`src/rtl/pin_loopback_tester.sv`:
```
// pin_loopback_tester: walking-pattern pad driver/checker that flags stuck, open and shorted pins
module pin_loopback_tester #(
  parameter int N_PINS = 40,
  parameter int SETTLE_CYCLES = 16,
  parameter int PIN_W = $clog2(N_PINS)
) (
  input  logic              clk,
  input  logic              rst_n,
  input  logic              start,
  input  logic              abort,
  input  logic [1:0]        mode,
  input  logic [N_PINS-1:0] pin_in,
  output logic [N_PINS-1:0] pin_out,
  output logic [N_PINS-1:0] pin_oe,
  output logic              busy,
  output logic              done,
  output logic              pass,
  output logic [N_PINS-1:0] fail_mask,
  output logic              first_fail_valid,
  output logic [PIN_W-1:0]  first_fail_pin,
  output logic [PIN_W-1:0]  cur_pin
);
  typedef enum logic [1:0] {IDLE, SETTLE, SAMPLE, DONE} state_t;
  localparam int CNT_W = $clog2(SETTLE_CYCLES + 1);
  state_t state, state_n;
  logic [N_PINS-1:0] sync1, sync2, onehot, mismatch;
  logic [CNT_W-1:0] cnt;
  logic [PIN_W-1:0] step, low_pin;
  logic both, walk_zero, active, last_step, go, stop;
  assign active = state == SETTLE || state == SAMPLE;
  assign onehot = {{(N_PINS-1){1'b0}}, 1'b1} << step;
  assign pin_out = active ? (walk_zero ? ~onehot : onehot) : '0;
  assign pin_oe = {N_PINS{active}};
  assign busy = active;
  assign done = state == DONE;
  assign pass = done && ~|fail_mask;
  assign cur_pin = active ? step : '0;
  assign mismatch = sync2 ^ pin_out;
  assign last_step = step == PIN_W'(N_PINS - 1);
  assign stop = abort && state != IDLE;
  assign go = start && !abort && !active;
  // pads are asynchronous; only the second flop is ever compared
  always_ff @(posedge clk) begin
    sync1 <= rst_n ? pin_in : '0;
    sync2 <= rst_n ? sync1 : '0;
  end
  // lowest-index mismatching pin for first-fail capture
  always_comb begin
    low_pin = '0;
    for (int i = N_PINS - 1; i >= 0; i--)
      if (mismatch[i]) low_pin = PIN_W'(i);
  end
  // next-state: abort beats start, start is accepted from IDLE or DONE
  always_comb begin
    state_n = state;
    if (stop) state_n = IDLE;
    else if (go) state_n = SETTLE;
    else if (state == SETTLE && cnt == '0) state_n = SAMPLE;
    else if (state == SAMPLE) state_n = (!last_step || (both && !walk_zero)) ? SETTLE : DONE;
  end
  // state register
  always_ff @(posedge clk) begin
    if (!rst_n) state <= IDLE;
    else state <= state_n;
  end
  // step/settle bookkeeping and result accumulation; abort leaves results untouched
  always_ff @(posedge clk) begin
    if (!rst_n) begin
      both <= 1'b0;
      walk_zero <= 1'b0;
      step <= '0;
      cnt <= '0;
      fail_mask <= '0;
      first_fail_valid <= 1'b0;
      first_fail_pin <= '0;
    end else if (go) begin
      both <= mode[1];
      walk_zero <= mode == 2'b01;
      step <= '0;
      cnt <= CNT_W'(SETTLE_CYCLES - 1);
      fail_mask <= '0;
      first_fail_valid <= 1'b0;
      first_fail_pin <= '0;
    end else if (!stop) begin
      if (state == SETTLE) cnt <= cnt - CNT_W'(1);
      if (state == SAMPLE) begin
        fail_mask <= fail_mask | mismatch;
        if (|mismatch && !first_fail_valid) begin
          first_fail_valid <= 1'b1;
          first_fail_pin <= low_pin;
        end
        cnt <= CNT_W'(SETTLE_CYCLES - 1);
        step <= last_step ? '0 : step + PIN_W'(1);
        if (last_step) walk_zero <= 1'b1;
      end
    end
  end
endmodule
```
`config.mk`:
```
export PLATFORM = ihp-sg13g2
export DESIGN_NAME = pin_loopback_tester
export DESIGN_NICKNAME = d
export VERILOG_FILES = /design/src/rtl/pin_loopback_tester.sv
export SDC_FILE = /design/constraint.sdc
export NUM_CORES = 1
export LEC_CHECK = 0
export BUFFER_PORTS_ARGS = -buffer_cell sg13g2_buf_2
export CORE_UTILIZATION = 52
export DETAILED_ROUTE_END_ITERATION = 10
export GPL_ROUTABILITY_DRIVEN = 0
export PLACE_DENSITY = 0.79
export SYNTH_ARGS = -nofsm -noshare
export SYNTH_HDL_FRONTEND = slang
export SYNTH_SLANG_ARGS = --single-unit
```
`constraint.sdc`:
```
create_clock -name clk -period 1.8 [get_ports clk]
set_input_delay 0.09 -clock clk [delete_from_list [all_inputs] [get_ports clk]]
set_output_delay 0.09 -clock clk [all_outputs]
set_load 0.05 [all_outputs]
```
Word level (Yosys, flattened, before mapping)
Cells that the tools add are included.

storage, ports and cells
  flip-flop bits (word level) = 142
  output and inout bits = 136

operators by class
  shift operators = 1
  reductions and logical operators = 33
  muxes and demuxes = 56
  bitwise logic cells = 5
  $add $sub $neg = 2
  equality and inequality tests = 6

operator list
  operator              count
  $mux 6                42
  $mux 40               2
  $reduce_or 40->1      2
  $not 40->40           1
  $or 40x40->40         1
  $shl 1x6->40 const A  1
  $xor 40x40->40        1
  $mux 5                2
  $reduce_bool 2->1     5
  $mux 4                2
  $logic_and 1x1->1     7
  $add 6x1->6 const B   1
  $eq 6x6->1 const B    1
  $logic_not 1->1       6
  $mux 2                3
  $reduce_and 2->1      3
  $reduce_and 3->1      2
  $reduce_bool 3->1     2
  $logic_not 5->1       1
  $mux 1                5
  $sub 5x1->5 const B   1
  $eq 2x1->1 const B    2
  $eq 2x2->1 const B    2
  $reduce_or 2->1       2
  other kinds (4)       6

Longest topological paths before layout
Gate-level depths: netlist of run 1.

  depth in word-level cells = 45
  depth in mapped cells = 14
  depth with buffers taken out = 11

Worst setup path after synthesis of run 1
No wires, ideal clock.

  path kind = reg2reg
  from = register state[1]
  to = register first_fail_pin[1]
  clock period less this slack = 2.107 ns
  required time = 1.672 ns
  cell stages (with the launch flop) = 14
  path slack = -0.307 ns
  library setup time = 0.128 ns
  path buffers = 4
  arrival = 1.979 ns
  cells stage by stage = dfrbpq_1 > buf_8 > xnor2_1 > inv_4 > buf_4 > buf_1 > o21ai_1 > a22oi_1 > or2_1 > nor4_2 > nand2b_1 > buf_8 > or4_1 > o21ai_1

between the ends
  word-level cells in the longest chain between the ends = 44

ends and longest elaborated chain
  what                                      RTL line  text
  start: declaration                        25        state_t state, state_n;
  start signal: assignment                  64        else state <= state_n;
  $eq 2x1->1 or $eq 2x2->1 (tied branches)  30        assign active = state == SETTLE || state == SAMPLE;
  $logic_or 1x1->1 *                        30
  named net busy                            15        output logic busy,
  $mux 40                                   32        assign pin_out = active ? (walk_zero ? ~onehot : onehot) : '0;
  $xor 40x40->40                            38        assign mismatch = sync2 ^ pin_out;
  $mux 6 (40 in series)                     51        if (mismatch[i]) low_pin = PIN_W'(i);
  end signal: assignment                    90        first_fail_pin <= low_pin;
  end: declaration                          20        output logic [PIN_W-1:0] first_fail_pin,

Mark *: on every way through the listed nets, which the timed path passes. The rest lies on a longest branch.
A chain may end at the register's enable or synchronous reset.

Final worst setup path of run 1
  from = register state[0]
  to = register first_fail_pin[0]

between the ends
  word-level cells in the longest chain between the ends = 44

ends and longest elaborated chain
  what                                      RTL line
  $eq 2x1->1 or $eq 2x2->1 (tied branches)  30, 86
  $logic_or 1x1->1                          30
  $mux 40                                   32
  $xor 40x40->40                            38
  $mux 6 (40 in series)                     51

Several ways; a longest one is shown, not always the timed one.

==> summary.md, run 1 <==
| Metric | Value |
|---|---|
| IO Port Bufs | `~180` |
| Crit path kind | `flop to flop` |
| CTS sink count | `about 140` |
| Rows | `46` |
| Final worst slack | `-0.1406 ns` |
| Share of post-route cells with drive strength above 1 | `0.2369` |
| GRT Total Usage | `0.1231` |
| Max-fanout violation count | `1` |
| CP Capture Type | `flop` |
| Post-route minimum period | `approximately 1.9 ns` |
| PD cells | `approximately 400 nW/um^2` |
| # fillers | `~1300` |
| Final worst path period share | `1.078` |
| N_diodes | `0` |
| First-pass GRT wire length | `~63 mm` |
| Core ar. | `around 30000 um^2` |
| Worst VDD drop | `between 8000 and 9000 uV` |
| Initial antenna violation count | `0` |
| FF-to-FF Start | `state[0]` |
| Flops & latches, synth | `roughly 140` |
| Final Max Slew Viols | `0` |
| Clock transition at the registers of the reported paths | `0.03 ns` |
| Required time of the critical path | `between 2 and 2.5 ns` |
| DRT Wirelength | `between 40 and 50 mm` |
| Die extent in y | `roughly 210 um` |
| Synth top area share | `0.4354` |
| Placed Area | `roughly 20000 um^2` |
| Worst Setup SP | `state[0]` |
| Post-DP HPWL | `about 32 mm` |
| H-tree levels | `5` |
| Worst hold path class | `input port to flop` |
| DRC Markers | `0` |
| Die footprint | `between 40000 and 50000 um^2` |
| Max frequency | `515.3 MHz` |
| Commonest cells in the netlist | `dfrbpq_1, nor2_1, and2_1, buf_1, a21oi_1` |
| Largest net degree at the start of global routing | `17` |
| Clk Latency, worst-skew pair | `around 0.38 ns` |
| Wirelength per Cell | `roughly 25 um` |
| Unrepaired setup endpoints after global routing | `true` |
| Critical path's slowest cell | `dfrbpq_2` |
| Place WS | `-0.5017 ns` |
| Startpoint Class | `flop` |
| Post-synthesis cell area | `15980 um^2` |
| Initial DRC count | `approximately 650` |
| Arrival @ worst endpoint | `roughly 2.2 ns` |
| Fin util | `0.7621` |
| Initial core utilization | `0.5259` |
| Clock Path Buffers | `3` |
| Worst setup skew after layout | `between 0.01 and 0.015 ns` |
| Crit path cell chain | `xnor2_1 -> buf_2 -> inv_4 -> buf_8 -> buf_16 -> buf_16 -> and4_1 -> a22oi_1 -> o21ai_1 -> and2_1 -> nand4_1 -> nor4_2 -> nand2b_2 -> buf_8 -> nor2_2 -> a221oi_1` |
| Tot Pwr | `9.410 mW` |
| Vias in the first global route | `about 9000` |
| Syn_area_per_cell | `between 15 and 20 um^2` |
| Failing checks | `fanout limit, setup timing` |
| Leakage | `between 600 and 700 nW` |
| Die width | `around 210 um` |
| Routed Antenna Nets | `0` |
| Root Driver | `buf_8` |
| Layout Area Growth over Synthesis | `44.90%` |
| Synth unique cells | `37` |
| DRT Pass-1 Iters | `5` |
| Hold path start | `start` |
| Nets@finish | `between 1500 and 2000` |
| Hold Fails Final Rpt | `0` |
| Max cap viols | `0` |
| Total grt overflow | `0` |
| Clock buffers created by TritonCTS | `a little under 50` |
| Top Ports | `between 150 and 200` |
| Critical-path maximum fanout | `7` |
| # Taps | `0` |
| Final setup viols | `6` |
| Top-count cell post-synth | `dfrbpq_1` |
| Via/cell ratio | `approximately 5.6` |
| Main area contributors after synthesis | `dfrbpq_1, nor2_1, and2_1` |
| Yosys warnings | `1` |
| CTS tree | `done` |
| Max_slew headroom | `0.8900` |
| Ys flop type | `dfrbpq_1` |
| Synth area leader | `dfrbpq_1` |
| Worst Tran Pin Value | `0.2759 ns` |
| Final instance area | `between 20000 and 25000 um^2` |
| Sequential element share of the synthesized area | `0.4354` |
| Via count | `9357` |
| Syn Inst Count | `1049` |
| Status | `finished with violations` |
| Slowest cell delay on critical path | `around 0.18 ns` |
==> metal layers <==
layer	track usage	vias to the layer above	wire length, um	share of wire
Metal1	-	4702	-	-
Metal2	0.3076	4190	20310	0.49
Metal3	0.1877	459	17980	0.43
Metal4	0.01174	6	3244	0.078
Metal5	0	-	43	0.0010
==> final timing paths <==
path                       endpoint  slack (ns)  cells past startpoint
setup / recovery  first_fail_pin[0]       -0.14                     16
hold / removal               cnt[0]        0.04                      4
setup reg to reg  first_fail_pin[0]       -0.14                     16
hold reg to reg            sync2[9]        0.25                      1
==> registers in the layout (all words and copies together), names as in the netlist <==
| name | flops |
|---|---|
| step | 6 |
| sync1 | 40 |
| cnt | 5 |
| fail_mask | 40 |
| first_fail_valid | 1 |
| both | 1 |
| walk_zero | 1 |
| sync2 | 40 |
| state | 2 |
| first_fail_pin | 6 |
==> placed cells by master, fill, tap and decap left out, drive strengths merged, types with 32 or more instances in the layout <==
master,n
buf,558
inv,49
mux2,32
o21ai,43
dfrbpq,142
nand3,32
a21oi,71
xnor2,61
tiehi,142
nor2b,40
nor2,134
and2,100
dlygate4sd3,44
==> layout make-up <==
| class | instances | area (um^2) | share of cell area |
|---|---|---|---|
| clock buffers | 49 | 1504 | 0.06497 |
| multi-input cells | 749 | 7969 | 0.3442 |
| inverters | 35 | 197.8 | 0.008542 |
| repair buffers | 553 | 5403 | 0.2334 |
| flip-flops and latches | 142 | 6971 | 0.3011 |
| clock inverters | 14 | 76.20 | 0.003292 |
| tie cells | 142 | 1031 | 0.04451 |
==> kinds of logic after synthesis <==
| logic type | Yosys count | synth area share |
|---|---|---|
| and+or+nand+nor | 476 | 0.2702 |
| muxes | 32 | 0.03634 |
| DFF | 142 | 0.4354 |
| other | 1 | 0.0004543 |
| buffers and inverters | 157 | 0.08211 |
| xor gates and xnor gates | 88 | 0.07995 |
| AOI/OAI and AO/OA | 153 | 0.09558 |
==> metrics by stage <==
stage	hold slack [ns]	TNS, ns	std cells
floorplan	0.1813	0	1190
global placement	0.2457	-3.500	1530
detailed placement	0.2469	-4.861	1530
CTS	0.02346	-0.1250	1682
global route	0.03534	-1.878	1684
finish	0.04294	-0.6706	1684
==> power breakdown <==
group	switching [mW]	internal, mW
registers	0.0548	4.38
logic	0.645	0.486
clock network	1.19	2.66
total	1.89	7.52
==> worst max-delay path, delay by kind of cell (launching register included) <==
family	cells	cell delay, ns
AOI/OAI and AO/OA	3	0.28
xor gates and xnor gates	1	0.13
DFF	1	0.18
buffers and inverters	6	0.43
and+or+nand+nor	6	0.77
==> timing repair <==
action / in CTS / in global routing
setup buffers: 50 / 11
hold endpoints to repair: 48 / 0
hold buffers: 44 / 0
gates resized for setup: 54 / 46
endpoints found under the setup margin: 52 / 29
pin swaps: 34 / 17
Power figures use the tool's default switching activity.
==> run 2, diff against run 1 <==
- RECOVER_POWER: unset -> 25
==> run 2 against run 1 <==
Register-to-register slack barely moved. Hold slack gained 0.0028 ns. Clock-buffer cell count stayed put. Sequential share of layout area barely moved. The flow still finishes with violations (fanout limit, setup timing). Wire length decreased by 0.10%. Critical path depth is the same. Global-route usage is the same. Final area shrank 0.13%. Clock skew fell by 0.00051 ns. Setup slack worse by 0.0088 ns.
==> summary.md, run 2 (synthesized netlist as in run 1, its figures left out) <==
| Metric | Value |
|---|---|
| DRT Wirelength | `41.54 mm (-0.10%)` |
| Via count | `9352 (-0.053%)` |
| Placed insts | `1530 (unchanged)` |
| Max_slew headroom | `0.8903 (about the same)` |
| Max frequency | `513.0 MHz (-0.45%)` |
| GRT Total Usage | `0.1231 (unchanged)` |
| Placed Area | `19970 um^2 (unchanged)` |
| Arrival @ worst endpoint | `2.18 ns (about the same)` |
| Die width | `210.3 um (unchanged)` |
| Critical path's slowest cell | `dfrbpq_2` |
| Tot Pwr | `9.402 mW (about the same)` |
| Clock transition at the registers of the reported paths | `0.03 ns (about the same)` |
| CTS tree | `done` |
| Startpoint Class | `flop` |
| Worst setup skew after layout | `0.01155 ns (-0.0005142 ns)` |
| Flip-flop and latch area | `6971 um^2 (unchanged)` |
| Final instance area | `23120 um^2 (-0.13%)` |
| Clock share of power | `0.409 (about the same)` |
| Rows | `46 (unchanged)` |
| Post-route minimum period | `1.949 ns (+0.008840 ns)` |
| Metal3 Use GR | `0.1877 (unchanged)` |
| Crit path kind | `flop to flop` |
| WHS | `0.04573 ns (+0.002796 ns)` |
| Unrepaired setup endpoints after global routing | `true` |
| Root Driver | `buf_8` |
| H-tree levels | `5 (unchanged)` |
| Worst VDD drop | `8434 uV (-0.81%)` |
| Fin util | `0.7611 (-0.0009560)` |
| # Taps | `0 (unchanged)` |
| Die extent in y | `210.3 um (unchanged)` |
| First-pass GRT wire length | `62.79 mm (unchanged)` |
| Multi-input gate area | `7969 um^2 (unchanged)` |
| Final TNS setup | `-0.7290 ns (-0.05837 ns)` |
| GR Util Metal2 | `0.3076 (unchanged)` |
| Max-fanout violation count | `1 (unchanged)` |
| Top Ports | `182 (unchanged)` |
| Hold Fails Final Rpt | `0 (unchanged)` |
| Core ar. | `30380 um^2 (unchanged)` |
| Wirelength per Cell | `24.67 um (-0.10%)` |
| Post-DP HPWL | `31.57 mm (unchanged)` |
| Final setup viols | `6 (unchanged)` |
| Die footprint | `44220 um^2 (unchanged)` |
| Failing checks | `fanout limit, setup timing` |
| Initial core utilization | `0.5259 (unchanged)` |
| Share of post-route cells with drive strength above 1 | `0.2274 (-0.009501)` |
| Initial DRC count | `758 (+16%)` |
| CP Capture Type | `flop` |
| Clk Latency, worst-skew pair | `0.38 ns (about the same)` |
| Commonest non-fill, non-tap cells in the layout | `buf_1, buf_2, tiehi` |
| GR peak layer | `Metal2` |
| Crit path cell chain | `xnor2_1 -> buf_2 -> inv_4 -> buf_8 -> buf_16 -> buf_16 -> and4_1 -> a22oi_1 -> o21ai_1 -> and2_1 -> nand4_1 -> nor4_2 -> nand2b_2 -> buf_8 -> nor2_2 -> a221oi_1` |
| Via/cell ratio | `5.553 (about the same)` |
| Total grt overflow | `0 (unchanged)` |
| IO Port Bufs | `181 (unchanged)` |
| Pint | `7.518 mW (about the same)` |
| Critical-path maximum fanout | `7 (unchanged)` |
| DRC Markers | `0 (unchanged)` |
| Largest net degree at the start of global routing | `17 (unchanged)` |
| Initial antenna violation count | `0 (unchanged)` |
| Worst Tran Pin Value | `0.2750 ns (-0.0009499 ns)` |
| CTS sink count | `142 (unchanged)` |
| DRT Pass-1 Iters | `5 (unchanged)` |
| Biggest regs | `fail_mask x40, sync1 x40, sync2 x40` |
| Final Max Slew Viols | `0 (unchanged)` |
| Final worst slack | `-0.1494 ns (-0.008840 ns)` |
| Slowest cell delay on critical path | `0.18 ns (about the same)` |
| Required time of the critical path | `2.03 ns (about the same)` |
| PD cells | `406.6 nW/um^2 (about the same)` |
| Routed Antenna Nets | `0 (unchanged)` |
| Worst hold path class | `input port to flop` |
| Nets@finish | `1718 (unchanged)` |
| Vias in the first global route | `9166 (unchanged)` |
| Net Sw Power | `1.883 mW (-0.36%)` |
| # fillers | `1310 (+0.38%)` |
| Layout Area Growth over Synthesis | `44.72%` |
| R2r setup slk | `-0.15 ns (about the same)` |
| Metal4 Use GR | `0.01174 (unchanged)` |
| Final worst path period share | `1.083 (+0.004911)` |
| Most common cell after layout, fill and taps aside | `buf_1` |
| N_diodes | `0 (unchanged)` |
| Max cap viols | `0 (unchanged)` |
| Clock buffers created by TritonCTS | `49 (unchanged)` |
| Non-filler instance count after layout | `1684 (unchanged)` |
| Clock Path Buffers | `3 (unchanged)` |
| Logic pwr share | `0.120 (about the same)` |
| Leakage | `641.3 nW (-0.15%)` |
| Place WS | `-0.5017 ns (unchanged)` |
| Status | `finished with violations` |
| Flop pwr share | `0.471 (about the same)` |
| Sw frac | `0.2003 (-0.0005432)` |
## run 2: changes by cell type in the layout (fill, tap and decap cells not counted)
cell and change:
buf_2 -16, buf_1 +16
## run 2: cell type report
type,count,share of cell area
tie cells,142,0.04457
clock buffers,49,0.06505
repair buffers,553,0.2324
clock inverters,14,0.003296
inverters,35,0.008553
flip-flops and latches,142,0.3015
multi-input cells,749,0.3446
## run 2: final timing paths
check / start / to / depth (start not counted)
worst max-delay path: state[0] / first_fail_pin[0] / 16
worst max register to register: state[0] / first_fail_pin[0] / 16
worst min register to register: sync1[9] / sync2[9] / 1
worst min-delay path: start / cnt[0] / 4
## run 2: layer usage
metal   up-vias  wire (um)
Metal2     4171      20070
Metal1     4696          -
Metal4        8       3444
Metal3      477      17930
Metal5        -         92
## run 2: worst max-delay path: cells and delay by family (launching register included)
kind,cells,cell delay (ns)
AO/OA/AOI/OAI,3,0.28
XOR/XNOR,1,0.14
buffers and inverters,6,0.43
flip-flops,1,0.18
AND/OR/NAND/NOR,6,0.77
## run 2: power groups by stage
stage	Clock, mW	Combinational [mW]	Sequential, mW
final	3.84	1.13	4.43
after global routing	4.04	1.21	4.44
after CTS	3.87	1.09	4.43
after detailed placement	0	0.967	4.46
after global placement	0	0.951	4.46
after floorplan	0	0.675	4.44
## run 2: what timing repair did
action | in CTS | in global routing
resized for setup | 54 | 46
setup endpoints to repair | 52 | 29
setup buffers | 50 | 11
hold buffers | 44 | 0
pin swaps | 34 | 17
hold endpoints to repair | 48 | 0
==> run 3, diff against run 2 <==
==> constraint.sdc (replaced) <==
create_clock -name clk -period 1.8 [get_ports clk]
set_input_delay 0.27 -clock clk [delete_from_list [all_inputs] [get_ports clk]]
set_output_delay 0.27 -clock clk [all_outputs]
set_load 0.05 [all_outputs]
==> run 3 against run 2 <==
The run still ends with fanout limit, setup timing unresolved. Clock power about the same. Largest power group unchanged. Power increased by 0.67%. Core utilization increased by 2.5 points. Fmax decreased by 12%. Non-clock buffer count decreased by 8. Global-route usage increased by 0.38 points.
==> summary.md, run 3 (synthesized netlist as in run 1, its figures left out) <==
| Metric | Value |
|---|---|
| Status | `finished with violations` |
| Failing checks | `fanout limit, setup timing` |
| Clock buffers created by TritonCTS | `49 (unchanged)` |
| # Taps | `0 (unchanged)` |
| Initial antenna violation count | `0 (unchanged)` |
| N_diodes | `0 (unchanged)` |
| Slowest cell delay on critical path | `0.23 ns (+0.05 ns)` |
| Post-DP HPWL | `31.02 mm (-1.7%)` |
| Biggest regs | `fail_mask x40, sync1 x40, sync2 x40` |
| Placed Area | `19940 um^2 (-0.14%)` |
| CTS tree | `done` |
| Worst Tran Pin Value | `0.2782 ns (+0.003220 ns)` |
| Final TNS setup | `-4.791 ns (-4.062 ns)` |
| Wirelength per Cell | `30.71 um (+24%)` |
| Largest net degree at the start of global routing | `17 (unchanged)` |
| IO Port Bufs | `181 (unchanged)` |
| DRT Wirelength | `51.46 mm (+24%)` |
| Leakage | `650.5 nW (+1.4%)` |
| Hold EP | `sync1[38]` |
| Startpoint Class | `flop` |
| Layout Area Growth over Synthesis | `49.52%` |
| Max cap viols | `0 (unchanged)` |
| Max frequency | `451.3 MHz (-12%)` |
| Final worst slack | `-0.4159 ns (-0.2665 ns)` |
| Via count | `10500 (+12%)` |
| Hold Fails Final Rpt | `0 (unchanged)` |
| Post-route minimum period | `2.216 ns (+0.2665 ns)` |
| Clock Path Buffers | `3 (unchanged)` |
| Placed insts | `1532 (+0.13%)` |
| CP Capture Type | `flop` |
| Core ar. | `30380 um^2 (unchanged)` |
| Routed Antenna Nets | `0 (unchanged)` |
| R2r setup slk | `-0.42 ns (-0.27 ns)` |
| Worst Reg2Reg Path Length in Cells | `16 (unchanged)` |
| DRT Pass-1 Iters | `5 (unchanged)` |
| Die extent in y | `210.3 um (unchanged)` |
| Initial core utilization | `0.5259 (unchanged)` |
| GRT Total Usage | `0.1269 (+0.003791)` |
| Max-fanout violation count | `1 (unchanged)` |
| Final Max Slew Viols | `0 (unchanged)` |
| First-pass GRT wire length | `64.63 mm (+2.9%)` |
| Nets@finish | `1710 (-0.47%)` |
| R2R Path End | `first_fail_pin[0]` |
| CTS sink count | `142 (unchanged)` |
| Worst VDD drop | `7169 uV (-15%)` |
| Arrival @ worst endpoint | `2.45 ns (+0.27 ns)` |
| Critical path's slowest cell | `xor2_1` |
| Worst hold stages | `2 (-2)` |
| Rows | `46 (unchanged)` |
| Die width | `210.3 um (unchanged)` |
| Via/cell ratio | `6.264 (+13%)` |
| Die footprint | `44220 um^2 (unchanged)` |
| Worst hold path class | `input port to flop` |
| Worst setup skew after layout | `0.01084 ns (-0.0007099 ns)` |
| Clk Latency, worst-skew pair | `0.38 ns (about the same)` |
| Clock transition at the registers of the reported paths | `0.03 ns (about the same)` |
| H-tree levels | `5 (unchanged)` |
| DRC Markers | `0 (unchanged)` |
| Root Driver | `buf_8` |
| Fin util | `0.7864 (+0.02526)` |
| Final worst path period share | `1.231 (+0.1480)` |
| Most common cell after layout, fill and taps aside | `buf_1` |
| Commonest non-fill, non-tap cells in the layout | `buf_1, buf_2, tiehi` |
| Total grt overflow | `0 (unchanged)` |
| Max_slew headroom | `0.8891 (-0.001284)` |
| Crit path cell chain | `buf_8 -> buf_16 -> nor2b_2 -> buf_1 -> nand3_1 -> buf_4 -> buf_1 -> nor2_2 -> xnor2_1 -> nor2_2 -> xor2_1 -> buf_2 -> a21o_1 -> nand3_1 -> o21ai_1 -> a221oi_1` |
| PD cells | `396.2 nW/um^2 (-2.6%)` |
| Final setup viols | `45 (+39)` |
| Tot Pwr | `9.464 mW (+0.67%)` |
| Final instance area | `23890 um^2 (+3.3%)` |
| Non-filler instance count after layout | `1676 (-0.48%)` |
| Required time of the critical path | `2.03 ns (about the same)` |
| Vias in the first global route | `9217 (+0.56%)` |
| FF-to-FF Start | `step[3]` |
| Hold path start | `pin_in[38]` |
| Share of post-route cells with drive strength above 1 | `0.2780 (+0.05061)` |
| Unrepaired setup endpoints after global routing | `true` |
| Critical-path maximum fanout | `6 (-1)` |
| Top Ports | `182 (unchanged)` |
| Crit path kind | `flop to flop` |
| Initial DRC count | `1075 (+42%)` |
run 3: changes by cell type in the layout (fill, tap and decap cells not counted), sizes merged:
cell         before  now
buf             558  594
dlygate4sd3      44    0
run 3: what timing repair did:
item	CTS	global route
pin swaps	58	103
hold buffers	0	0
resized for setup	152	132
setup buffers	44	59
endpoints found under the setup margin	90	85
run 3: routing by layer:
metal / track usage / vias up / wire, um
Metal4: 0.01244 / 55 / 8128
Metal5: 0 / - / 317
Metal1: - / 4696 / -
Metal3: 0.1966 / 1023 / 20780
Metal2: 0.3126 / 4725 / 22240
run 3: worst max-delay path by stage:
stage	depth (start not counted)	end	slack, ns	start
after floorplan	13	first_fail_pin[0]	0.01	step[2]
after global placement	16	first_fail_pin[3]	-0.44	state[0]
after detailed placement	16	first_fail_pin[3]	-0.55	state[0]
after CTS	16	first_fail_pin[3]	-0.10	state[0]
after global routing	16	first_fail_pin[0]	-0.45	step[3]
final	16	first_fail_pin[0]	-0.42	step[3]
run 3: cell type report:
class | instances | area, um^2
clock inverters | 14 | 76.20
flip-flops and latches | 142 | 6973
fillers | 1117 | 6490
multi-input cells | 749 | 8054
repair buffers | 545 | 6055
inverters | 35 | 197.8
tie cells | 142 | 1031
clock buffers | 49 | 1504
run 3: where the power goes:
group          total [mW]  internal (mW)  switching (mW)
logic                1.17          0.474           0.694
clock network        3.86           2.66            1.20
registers            4.43           4.38          0.0589
total                9.46           7.51            1.96
run 3: worst max-delay path, delay by kind of cell, from the launching register on:
kind / cells / cell delay, ns
AO/OA/AOI/OAI: 3 / 0.35
AND/OR/NAND/NOR: 5 / 0.53
flip-flops: 1 / 0.19
buffers and inverters: 6 / 0.66
XOR/XNOR: 2 / 0.34
run 3: through the flow:
| step | hold slack [ns] | setup WS [ns] |
|---|---|---|
| after floorplan | 0.2490 | 0.01418 |
| final | 0.05229 | -0.4159 |
| after CTS | 0.02877 | -0.1020 |
| after detailed placement | 0.2520 | -0.5497 |
| after global placement | 0.2510 | -0.4396 |
| after global routing | 0.01720 | -0.4494 |
